## config.mk

```make
export PLATFORM = asap7
export DESIGN_NAME = key_expansion_inv
export DESIGN_NICKNAME = d
export VERILOG_FILES = /design/src/rtl/key_expansion_inv.sv
export SDC_FILE = /design/constraint.sdc
export NUM_CORES = 2
export LEC_CHECK = 0
export ABC_CLOCK_PERIOD_IN_PS = 2610
export BUFFER_PORTS_ARGS = -buffer_cell BUFx2_ASAP7_75t_R
export CORE_MARGIN = 3
export CORE_UTILIZATION = 30
export CORNER = WC
export DETAILED_ROUTE_END_ITERATION = 16
export PLACE_DENSITY = 0.46
export SLEW_MARGIN = 10
export SYNTH_ARGS = -nofsm -noshare
export SYNTH_HDL_FRONTEND = slang
export SYNTH_SLANG_ARGS = --single-unit
```

## constraint.sdc

```tcl
# times in ps, capacitances in fF
create_clock -name clk -period 2610 [get_ports clk]
set_clock_uncertainty 15 [all_clocks]
set_input_delay 261 -clock clk [delete_from_list [all_inputs] [get_ports clk]]
set_output_delay 261 -clock clk [all_outputs]
set_load 2 [all_outputs]
```

## src/rtl/key_expansion_inv.sv

```systemverilog
// key_expansion_inv: reverse AES-128 key schedule that streams round keys 10..0 over valid/ready
//   clk        in   clock, all state on rising edge
//   rst_n      in   asynchronous active-low reset
//   start      in   load request, honoured only while idle
//   last_key   in   round-10 key, sampled with start
//   key_out    out  current round key (InvMixColumns applied to rounds 9..1 when EQ_INV)
//   key_round  out  round index of key_out
//   key_valid  out  key_out/key_round offered to the consumer
//   key_ready  in   consumer accepts key_out
//   busy       out  stream in progress
//   done       out  one-cycle pulse after the round-0 transfer
module key_expansion_inv #(
    parameter bit EQ_INV = 1'b0
) (
    input  logic         clk,
    input  logic         rst_n,
    input  logic         start,
    input  logic [127:0] last_key,
    output logic [127:0] key_out,
    output logic [3:0]   key_round,
    output logic         key_valid,
    input  logic         key_ready,
    output logic         busy,
    output logic         done
);
    typedef enum logic {IDLE, EMIT} state_t;
    state_t       state_q;
    logic [127:0] kreg_q;
    logic [127:0] kreg_d;
    logic [3:0]   rnd_q;
    logic         done_q;
    logic [31:0]  p0, p1, p2, p3;

    function automatic logic [7:0] xt(input logic [7:0] a);
        return {a[6:0], 1'b0} ^ (a[7] ? 8'h1b : 8'h00);
    endfunction

    function automatic logic [7:0] gmul(input logic [7:0] a, input logic [7:0] b);
        logic [7:0] p;
        logic [7:0] x;
        p = 8'h00;
        x = a;
        for (int i = 0; i < 8; i++) begin
            p = b[i] ? p ^ x : p;
            x = xt(x);
        end
        return p;
    endfunction

    // multiplicative inverse as a^254 (maps 0 to 0, as the S-box requires)
    function automatic logic [7:0] ginv(input logic [7:0] a);
        logic [7:0] r;
        logic [7:0] s;
        r = 8'h01;
        s = a;
        for (int i = 1; i < 8; i++) begin
            s = gmul(s, s);
            r = gmul(r, s);
        end
        return r;
    endfunction

    function automatic logic [7:0] sbox(input logic [7:0] a);
        logic [7:0] b;
        b = ginv(a);
        return b ^ {b[6:0], b[7]} ^ {b[5:0], b[7:6]} ^ {b[4:0], b[7:5]} ^ {b[3:0], b[7:4]} ^ 8'h63;
    endfunction

    function automatic logic [31:0] sub_word(input logic [31:0] x);
        return {sbox(x[31:24]), sbox(x[23:16]), sbox(x[15:8]), sbox(x[7:0])};
    endfunction

    function automatic logic [7:0] rcon(input logic [3:0] r);
        logic [7:0] c;
        c = 8'h01;
        for (int i = 1; i < 10; i++)
            c = (i < int'(r)) ? xt(c) : c;
        return c;
    endfunction

    function automatic logic [31:0] inv_mix_col(input logic [31:0] a);
        logic [7:0] a0, a1, a2, a3;
        {a0, a1, a2, a3} = a;
        return {gmul(a0, 8'h0e) ^ gmul(a1, 8'h0b) ^ gmul(a2, 8'h0d) ^ gmul(a3, 8'h09),
                gmul(a0, 8'h09) ^ gmul(a1, 8'h0e) ^ gmul(a2, 8'h0b) ^ gmul(a3, 8'h0d),
                gmul(a0, 8'h0d) ^ gmul(a1, 8'h09) ^ gmul(a2, 8'h0e) ^ gmul(a3, 8'h0b),
                gmul(a0, 8'h0b) ^ gmul(a1, 8'h0d) ^ gmul(a2, 8'h09) ^ gmul(a3, 8'h0e)};
    endfunction

    // one backward schedule step: undo the word chaining, then recover w0 through the g() function
    assign p3 = kreg_q[31:0] ^ kreg_q[63:32];
    assign p2 = kreg_q[63:32] ^ kreg_q[95:64];
    assign p1 = kreg_q[95:64] ^ kreg_q[127:96];
    assign p0 = kreg_q[127:96] ^ sub_word({p3[23:0], p3[31:24]}) ^ {rcon(rnd_q), 24'h0};
    assign kreg_d = {p0, p1, p2, p3};

    always_ff @(posedge clk or negedge rst_n) begin
        if (!rst_n) begin
            state_q <= IDLE;
            kreg_q  <= '0;
            rnd_q   <= '0;
            done_q  <= 1'b0;
        end else begin
            done_q <= 1'b0;
            if (state_q == IDLE) begin
                if (start) begin
                    kreg_q  <= last_key;
                    rnd_q   <= 4'd10;
                    state_q <= EMIT;
                end
            end else if (key_ready) begin
                if (rnd_q == 4'd0) begin
                    state_q <= IDLE;
                    done_q  <= 1'b1;
                end else begin
                    kreg_q <= kreg_d;
                    rnd_q  <= rnd_q - 4'd1;
                end
            end
        end
    end

    assign key_out   = (EQ_INV && rnd_q >= 4'd1 && rnd_q <= 4'd9) ?
                       {inv_mix_col(kreg_q[127:96]), inv_mix_col(kreg_q[95:64]),
                        inv_mix_col(kreg_q[63:32]), inv_mix_col(kreg_q[31:0])} : kreg_q;
    assign key_round = rnd_q;
    assign key_valid = state_q == EMIT;
    assign busy      = state_q == EMIT;
    assign done      = done_q;
endmodule

```

## asap7_excerpts/config.mk

```make
# From asap7/config.mk (excerpt)
# A value set with ?= is a default, which the design's own settings replace.
export DONT_USE_CELLS          = *x1p*_ASAP7* *xp*_ASAP7*
export DONT_USE_CELLS          += SDF* ICG*
export IO_PLACER_H             ?= M4
export IO_PLACER_V             ?= M5
export MIN_ROUTING_LAYER       ?= M2
export MIN_CLK_ROUTING_LAYER   ?= M4
export MAX_ROUTING_LAYER       ?= M7
```

## asap7_excerpts/tech.lef

```lef
# From asap7/lef/asap7_tech_1x_201209.lef (excerpt)
LAYER M1
  TYPE ROUTING ;
  DIRECTION VERTICAL ;
  PITCH 0.036 ;
  WIDTH 0.018 ;
END M1
LAYER M2
  TYPE ROUTING ;
  DIRECTION HORIZONTAL ;
  WIDTH 0.018 ;
  PITCH 0.045 0.036 ;
END M2
LAYER M3
  TYPE ROUTING ;
  DIRECTION VERTICAL ;
  PITCH 0.036 ;
  WIDTH 0.018 ;
END M3
LAYER M4
  TYPE ROUTING ;
  DIRECTION HORIZONTAL ;
  PITCH 0.048 ;
  WIDTH 0.024 ;
END M4
LAYER M5
  TYPE ROUTING ;
  DIRECTION VERTICAL ;
  PITCH 0.048 ;
  WIDTH 0.024 ;
END M5
LAYER M6
  TYPE ROUTING ;
  DIRECTION HORIZONTAL ;
  PITCH 0.064 ;
  WIDTH 0.032 ;
END M6
LAYER M7
  TYPE ROUTING ;
  DIRECTION VERTICAL ;
  PITCH 0.064 ;
  WIDTH 0.032 ;
  TYPE ROUTING ;
  DIRECTION VERTICAL ;
END M7
# From asap7/lef/asap7sc7p5t_28_R_1x_220121a.lef (excerpt)
SITE asap7sc7p5t
  CLASS CORE ;
  SIZE 0.054 BY 0.270 ;
END asap7sc7p5t
```

## asap7_excerpts/setRC.tcl

```tcl
# From asap7/setRC.tcl (excerpt)
# Resistance in kohm and capacitance in fF, per um of wire. Final timing uses extracted values instead.
set_layer_rc -layer M2 -resistance 4.62311E-02 -capacitance 1.84542E-01
set_layer_rc -layer M3 -resistance 3.63251E-02 -capacitance 1.53955E-01
set_layer_rc -layer M4 -resistance 2.03083E-02 -capacitance 1.89434E-01
set_layer_rc -layer M5 -resistance 1.93005E-02 -capacitance 1.71593E-01
set_layer_rc -layer M6 -resistance 1.18619E-02 -capacitance 1.76146E-01
set_layer_rc -layer M7 -resistance 1.25311E-02 -capacitance 1.47030E-01
set_wire_rc -signal -resistance 3.23151E-02 -capacitance 1.73323E-01
set_wire_rc -clock -resistance 5.13971E-02 -capacitance 1.44549E-01
```

## asap7_excerpts/cells.lib

```liberty
/* An excerpt, not the whole library; the values are those that the flow read. Cells: for some kinds
   of gate, the type with the most instances after synthesis. Some cells of the worst setup path
   after synthesis are included. Delay tables are given for some arcs of that path. Where several
   tables fit an arc's edges, the slowest sets its delay; tables that set no delay on this path are
   left out. All files have the units and conditions of the first. Other cells, attributes and
   tables are omitted. */
/* asap7/lib/NLDM/asap7sc7p5t_AO_RVT_SS_nldm_211120.lib.gz */
library (asap7sc7p5t_AO_RVT_SS_nldm_211120) {
  delay_model : table_lookup;
  capacitive_load_unit (1,ff);
  leakage_power_unit : "1pW";
  time_unit : "1ps";
  voltage_unit : "1V";
  nom_temperature : 100;
  nom_voltage : 0.63;
  operating_conditions (PVT_0P63V_100C) {
    process : 1;
    temperature : 100;
    voltage : 0.63;
  }
  cell (AO21x1_ASAP7_75t_R) {
    area : 0.08748;
    leakage_power () {
      value : 1595.57;
    }
    pin (Y) {
      direction : output;
      function : "(A1 * A2) + (B)";
    }
    pin (A1) {
      direction : input;
      capacitance : 0.514506;
      rise_capacitance : 0.514506;
      fall_capacitance : 0.50706;
    }
    pin (A2) {
      direction : input;
      capacitance : 0.528252;
      rise_capacitance : 0.528014;
      fall_capacitance : 0.528252;
    }
    pin (B) {
      direction : input;
      capacitance : 0.529141;
      rise_capacitance : 0.525341;
      fall_capacitance : 0.529141;
    }
  }
}
/* asap7/lib/NLDM/asap7sc7p5t_SIMPLE_RVT_SS_nldm_211120.lib.gz */
library (asap7sc7p5t_SIMPLE_RVT_SS_nldm_211120) {
  lu_table_template (delay_template_7x7_x1) {
    variable_1 : input_net_transition;
    variable_2 : total_output_net_capacitance;
  }
  cell (AND2x2_ASAP7_75t_R) {
    area : 0.08748;
    leakage_power () {
      value : 2258.46;
    }
    pin (Y) {
      direction : output;
      function : "(A * B)";
      timing () {
        related_pin : "B";
        timing_sense : positive_unate;
        timing_type : combinational;
        cell_rise (delay_template_7x7_x1) {
          index_1 ("5, 10, 20, 40, 80, 160, 320");
          index_2 ("1.44, 2.88, 5.76, 11.52, 23.04, 46.08, 92.16");
          values ( \
            "27.9971, 33.6814, 43.6938, 62.556, 99.6417, 173.513, 321.044", \
            "29.6422, 35.3243, 45.3045, 64.2141, 101.282, 175.126, 322.664", \
            "32.8624, 38.5289, 48.544, 67.4141, 104.511, 178.392, 325.949", \
            "39.1545, 44.7979, 54.791, 73.6516, 110.788, 184.788, 332.309", \
            "48.3686, 54.1786, 64.3634, 83.3068, 120.4, 194.307, 341.884", \
            "61.0362, 67.081, 77.093, 96.362, 133.583, 207.427, 354.98", \
            "77.367, 84.0879, 94.6544, 113.627, 150.68, 225.064, 372.528" \
          );
        }
      }
    }
    pin (A) {
      direction : input;
      capacitance : 0.447496;
      rise_capacitance : 0.447496;
      fall_capacitance : 0.437154;
    }
    pin (B) {
      direction : input;
      capacitance : 0.490388;
      rise_capacitance : 0.489888;
      fall_capacitance : 0.490388;
    }
  }
  cell (OR3x1_ASAP7_75t_R) {
    area : 0.08748;
    pin (Y) {
      direction : output;
      function : "(A) + (B) + (C)";
      timing () {
        related_pin : "C";
        timing_sense : positive_unate;
        timing_type : combinational;
        cell_rise (delay_template_7x7_x1) {
          index_1 ("5, 10, 20, 40, 80, 160, 320");
          index_2 ("0.72, 1.44, 2.88, 5.76, 11.52, 23.04, 46.08");
          values ( \
            "20.3787, 25.3569, 34.8384, 53.416, 90.3071, 163.919, 311.033", \
            "22.3247, 27.2784, 36.7692, 55.3506, 92.2447, 165.881, 312.98", \
            "25.8415, 30.7887, 40.28, 58.8839, 95.7981, 169.427, 316.541", \
            "31.9927, 36.9696, 46.4907, 65.1122, 102.049, 175.694, 322.813", \
            "40.4234, 45.4454, 54.9813, 73.7287, 110.695, 184.344, 331.441", \
            "51.9937, 57.2355, 66.8138, 85.4627, 122.404, 196.219, 343.371", \
            "67.084, 72.8118, 82.5984, 101.134, 138.098, 211.882, 359.214" \
          );
        }
      }
    }
    pin (A) {
      direction : input;
      capacitance : 0.549179;
      rise_capacitance : 0.549179;
      fall_capacitance : 0.548439;
    }
    pin (B) {
      direction : input;
      capacitance : 0.510903;
      rise_capacitance : 0.504309;
      fall_capacitance : 0.510903;
    }
    pin (C) {
      direction : input;
      capacitance : 0.511424;
      rise_capacitance : 0.50249;
      fall_capacitance : 0.511424;
    }
  }
  cell (XNOR2x2_ASAP7_75t_R) {
    area : 0.16038;
    leakage_power () {
      value : 3279.96;
    }
    pin (Y) {
      direction : output;
      function : "(A * B) + (!A * !B)";
    }
    pin (A) {
      direction : input;
      capacitance : 0.902191;
      rise_capacitance : 0.901377;
      fall_capacitance : 0.902191;
    }
    pin (B) {
      direction : input;
      capacitance : 0.858791;
      rise_capacitance : 0.858791;
      fall_capacitance : 0.773648;
    }
  }
  cell (XOR2x2_ASAP7_75t_R) {
    area : 0.16038;
    pin (Y) {
      direction : output;
      function : "(A * !B) + (!A * B)";
      timing () {
        related_pin : "B";
        timing_sense : negative_unate;
        timing_type : combinational;
        when : "A";
        cell_rise (delay_template_7x7_x1) {
          index_1 ("5, 10, 20, 40, 80, 160, 320");
          index_2 ("1.44, 2.88, 5.76, 11.52, 23.04, 46.08, 92.16");
          values ( \
            "48.0497, 54.0224, 64.3337, 83.3886, 120.534, 194.388, 341.919", \
            "49.7618, 55.7399, 66.0487, 85.1053, 122.241, 196.098, 343.629", \
            "53.2917, 59.2748, 69.5745, 88.6406, 125.774, 199.636, 347.158", \
            "59.9333, 65.8999, 76.2168, 95.2754, 132.416, 206.286, 353.81", \
            "69.838, 75.7896, 86.1243, 105.15, 142.285, 216.159, 363.678", \
            "83.8464, 89.8655, 100.182, 119.226, 156.364, 230.307, 377.755", \
            "102.934, 108.948, 119.326, 138.453, 175.631, 249.431, 397.015" \
          );
        }
      }
    }
    pin (A) {
      direction : input;
      capacitance : 0.847255;
      rise_capacitance : 0.783507;
      fall_capacitance : 0.847255;
    }
    pin (B) {
      direction : input;
      capacitance : 0.901156;
      rise_capacitance : 0.901156;
      fall_capacitance : 0.893152;
    }
  }
}
```

==> Cells and area after synthesis, for the excerpt's cell types <==
{ "synth_cells_by_type": {"columns": ["cell", "n", "area_um2"], "rows": [
  ["XNOR2x2", 1989, 318.996],
  ["AND2x2", 962, 84.156],
  ["AO21x1", 542, 47.414],
  ["OR3x1", 363, 31.755],
  ["XOR2x2", 313, 50.199],
  ["other types (52)", 3415, 404.580],
  ["all cells", 7584, 937.100]
]} }

==> Worst setup path after synthesis, arc by arc <==
No wires, ideal clock.
{ "synth_path_start": {"path_kind": "reg2reg", "launch_clock_arrival_ps": 0.0} }
{ "synth_arcs": {"columns": ["cell", "pins", "edge_in_out", "in_slew_ps", "load_cap_fF", "arc_delay_ps", "t_out_ps"], "rows": [
  ["DFFASRHQNx1", "CLK->QN", "rise->fall", 0.0, 2.79, 101.2, 101.2],
  ["XOR2x2", "B->Y", "fall->rise", 59.2, 4.99, 78.2, 179.4],
  ["XNOR2x2", "A->Y", "rise->fall", 44.5, 7.50, 82.3, 261.7],
  ["XNOR2x2", "B->Y", "fall->rise", 48.2, 6.35, 70.9, 332.6],
  ["XNOR2x2", "A->Y", "rise->fall", 53.5, 3.15, 71.5, 404.1],
  ["XNOR2x1", "A->Y", "fall->fall", 27.6, 2.98, 43.8, 447.9],
  ["AO21x1", "A2->Y", "fall->fall", 41.2, 1.20, 41.7, 489.6],
  ["OA211x2", "B->Y", "fall->fall", 20.3, 0.59, 54.0, 543.6],
  ["BUFx3", "A->Y", "fall->fall", 20.1, 4.50, 36.7, 580.3],
  ["OR3x1", "B->Y", "fall->fall", 22.4, 1.96, 55.0, 635.3],
  ["OA211x2", "B->Y", "fall->fall", 31.1, 2.58, 66.4, 701.7],
  ["OR4x2", "B->Y", "fall->fall", 30.4, 2.50, 77.5, 779.2],
  ["(+30 left out)", null, null, null, null, null, null],
  ["XNOR2x1", "A->Y", "fall->fall", 36.2, 3.57, 49.1, 2401.2],
  ["XOR2x2", "B->Y", "fall->rise", 48.0, 4.13, 72.4, 2473.6],
  ["XOR2x2", "B->Y", "rise->fall", 38.8, 1.38, 47.3, 2520.9],
  ["XOR2x2", "B->Y", "fall->rise", 18.6, 0.49, 48.8, 2569.7],
  ["AND2x2", "B->Y", "rise->rise", 13.6, 0.86, 28.5, 2598.3],
  ["XNOR2x2", "B->Y", "rise->fall", 15.1, 0.77, 51.9, 2650.1],
  ["XNOR2x2", "B->Y", "fall->rise", 15.6, 1.64, 46.2, 2696.3],
  ["XNOR2x2", "B->Y", "rise->fall", 21.0, 2.30, 59.6, 2755.9],
  ["XNOR2x1", "A->Y", "fall->fall", 23.2, 2.29, 39.3, 2795.2],
  ["XOR2x2", "B->Y", "fall->rise", 31.6, 1.62, 57.9, 2853.1],
  ["OR3x1", "C->Y", "rise->rise", 21.5, 0.55, 25.1, 2878.2],
  ["AND3x1", "A->Y", "rise->rise", 14.0, 0.53, 33.1, 2911.4]
]} }
{ "synth_path_end": {"arrival_time_ps": 2911.4, "required_ps": 2559.6, "path_slack_ps": -351.7} }

==> metrics <==
status=complete, but fails checks; failing checks=setup timing; fraction of registers with async set/reset=100%; first-pass GRT wire length=42900 microns; hold_buf cts=0; row count=206; Non-Filler Instances=10.3k; Synth cell types=57; drt wl/cell=just under 3 microns; Chip Width=61.9 microns; CTS tree=done; commonest non-fill, non-tap cell in the layout=XNOR2x2; DP HPWL=25100 microns; CTS Buffer Depth=3; # IOs=267; Root Buffer=BUFx16f; H-tree depth=4; crit end category=flip-flop; Hold Fails Final Rpt=0; Total GRT Usage=9.03%; crit path time final=2959 ps; crit path DAT=about 3000 ps; most used cell, CP=XNOR2x2; DRT M2 WL=12200 microns; gp weighted congestion=0.606; CP max-delay cell=DFFASRHQNx1; dpl cells=10.2k; total grt overflow=0; unrepaired setup endpoints after global routing=yes; WL M3=15300 microns; syn_area_per_cell=0.124 sq um; Layout area overhead=20.6%; # diodes=0; leading area contributor after synthesis=XNOR2x2; vias per cell=approximately 7.5; Detailed Routing Iterations Pass 1=5; Reg clk slew, reported paths=19 ps; Remaining DRCs=0; cells taking the most area after synthesis=XNOR2x2 (34%), AND2x2 (9.0%), DFFASRHQNx1 (5.4%); die outline height=61.9 microns; Post-Syn Area=937 sq um; Cells after Synth=7584; Num CTS Buffers=21; Die ar.=around 0.0038 sq mm; share of cells above drive strength 1=67.3%; Yosys warning total=1; worst-margin pin slew=259 ps; Max FO, Critical Path=6; vias in the first global route=around 69k; sequential area share after synthesis=5.42%; Initial Util=30.2%; Max-Slew Margin vs Limit=19.0%; Max Cap Viol=0; Most used DFF post-synth=DFFASRHQNx1; Clock Sinks=134; worst setup margin=-349 ps; critical path launch point type=flip-flop; FMAX=338 MHz; largest net degree at the start of global routing=81; clock latency on the worst-skew pair=105 ps; routed via count=77.4k; Hold WC Path Type=reg -> reg; Max Used Layer=M5; CP Class=reg -> reg; Slew Limit Fails=0; Period Utilization, post-route=113%; initial DRC count=1175; core area=0.00311 sq mm; M4 wire len=2160 microns; most frequent cells in the layout=XNOR2x2 (1989), BUFx2 (1765), AND2x2 (947), AO21x1 (517), NAND2x1 (414); Yosys reg bits=between 100 and 150; top-area cell type share of the netlist area=34.0%; Post-Route WL=30200 microns; I/O Buffers=266; antenna viol nets, final=0; critical path data required time=around 2700 ps; Final setup viols=32; max incr delay on CP=between 90 and 100 ps; final net count=9843
==> flip-flops by register name (all words and copies together) (netlist names) <==
register / count
key_out: 128
key_round: 4
busy: 1
done: 1
==> metrics by stage <==
step                setup WS [ps]  area [sq um]  hold slack [ps]  TNS (ps)  utilization (%)
finish                       -349          1130             87.4     -9494             36.4
global route                 -419          1130             92.9    -11466             36.4
CTS                          -351          1120             87.8     -9295             36.2
detailed placement           -365          1100             87.7    -10075             35.5
global placement             -355          1100             87.9     -9906             35.5
floorplan                    -320           944             70.7     -9125                -
==> logic make-up after synthesis <==
kind of cell               share of synthesized area [%]
AOI/OAI and AO/OA                                   21.4
buffers and inverters                               4.57
and+or+nand+nor                                     26.1
DFF                                                 5.42
other                                            0.00467
xor gates and xnor gates                            42.5
adders and majority gates                         0.0420
==> Yosys cell counts, drive strengths merged, types with 68 or more instances <==
cell / count
AND2: 969
AND3: 318
AO21: 548
AOI21: 97
AOI211: 68
BUF: 350
DFFASRHQN: 134
INV: 288
NAND2: 434
NAND3: 87
NOR2: 180
OA21: 336
OA211: 198
OAI21: 120
OR2: 86
OR3: 365
XNOR2: 2155
XOR2: 314
==> metal layers <==
| metal | track usage [%] | vias up |
|---|---|---|
| M1 | - | 29600 |
| M2 | 20.8 | 44300 |
| M3 | 19.5 | 3185 |
| M4 | 2.01 | 255 |
| M5 | 0.995 | 0 |
| M6 | 0 | 0 |
| M7 | 0 | - |
==> what timing repair did <==
item,CTS,global route
pin swaps,349,240
setup buffers,99,46
cloned,3,1
endpoints found under the setup margin,32,32
gates resized for setup,139,58
==> worst paths after layout <==
| check | from | cells after the start | to | slack (ps) |
|---|---|---|---|---|
| setup / recovery | key_out[46]$_DFFE_PN0P_ | 57 | key_out[114]$_DFFE_PN0P_ | -349 |
| hold / removal | key_out[102]$_DFFE_PN0P_ | 1 | key_out[102]$_DFFE_PN0P_ | 87 |
| setup reg to reg | key_out[46]$_DFFE_PN0P_ | 57 | key_out[114]$_DFFE_PN0P_ | -349 |
| hold reg to reg | key_out[102]$_DFFE_PN0P_ | 1 | key_out[102]$_DFFE_PN0P_ | 87 |
| max in group asynchronous | rst_n | 2 | key_out[78]$_DFFE_PN0P_ | 2211 |
| min in group asynchronous | rst_n | 1 | key_out[96]$_DFFE_PN0P_ | 143 |
==> critical path: cells and delay by family, from the launching register on <==
kind	cells	cell delay, ps
XOR/XNOR	19	1012
AO/OA/AOI/OAI	19	945
AND/OR/NAND/NOR	13	633
buffers and inverters	6	222
flip-flops	1	91
==> area by class of cell <==
cell class,count,area (sq um)
clock buffer,28,8.21
clock inverter,3,0.219
fill,15600,1980
inverter,288,12.7
multi-input combinational,6815,848
sequential,134,50.8
tap,620,18.1
tie,134,5.86
timing repair buffer,2317,186
Power is not shown: default switching activity piles up to over one toggle a cycle in this logic, so the estimate is an artifact.
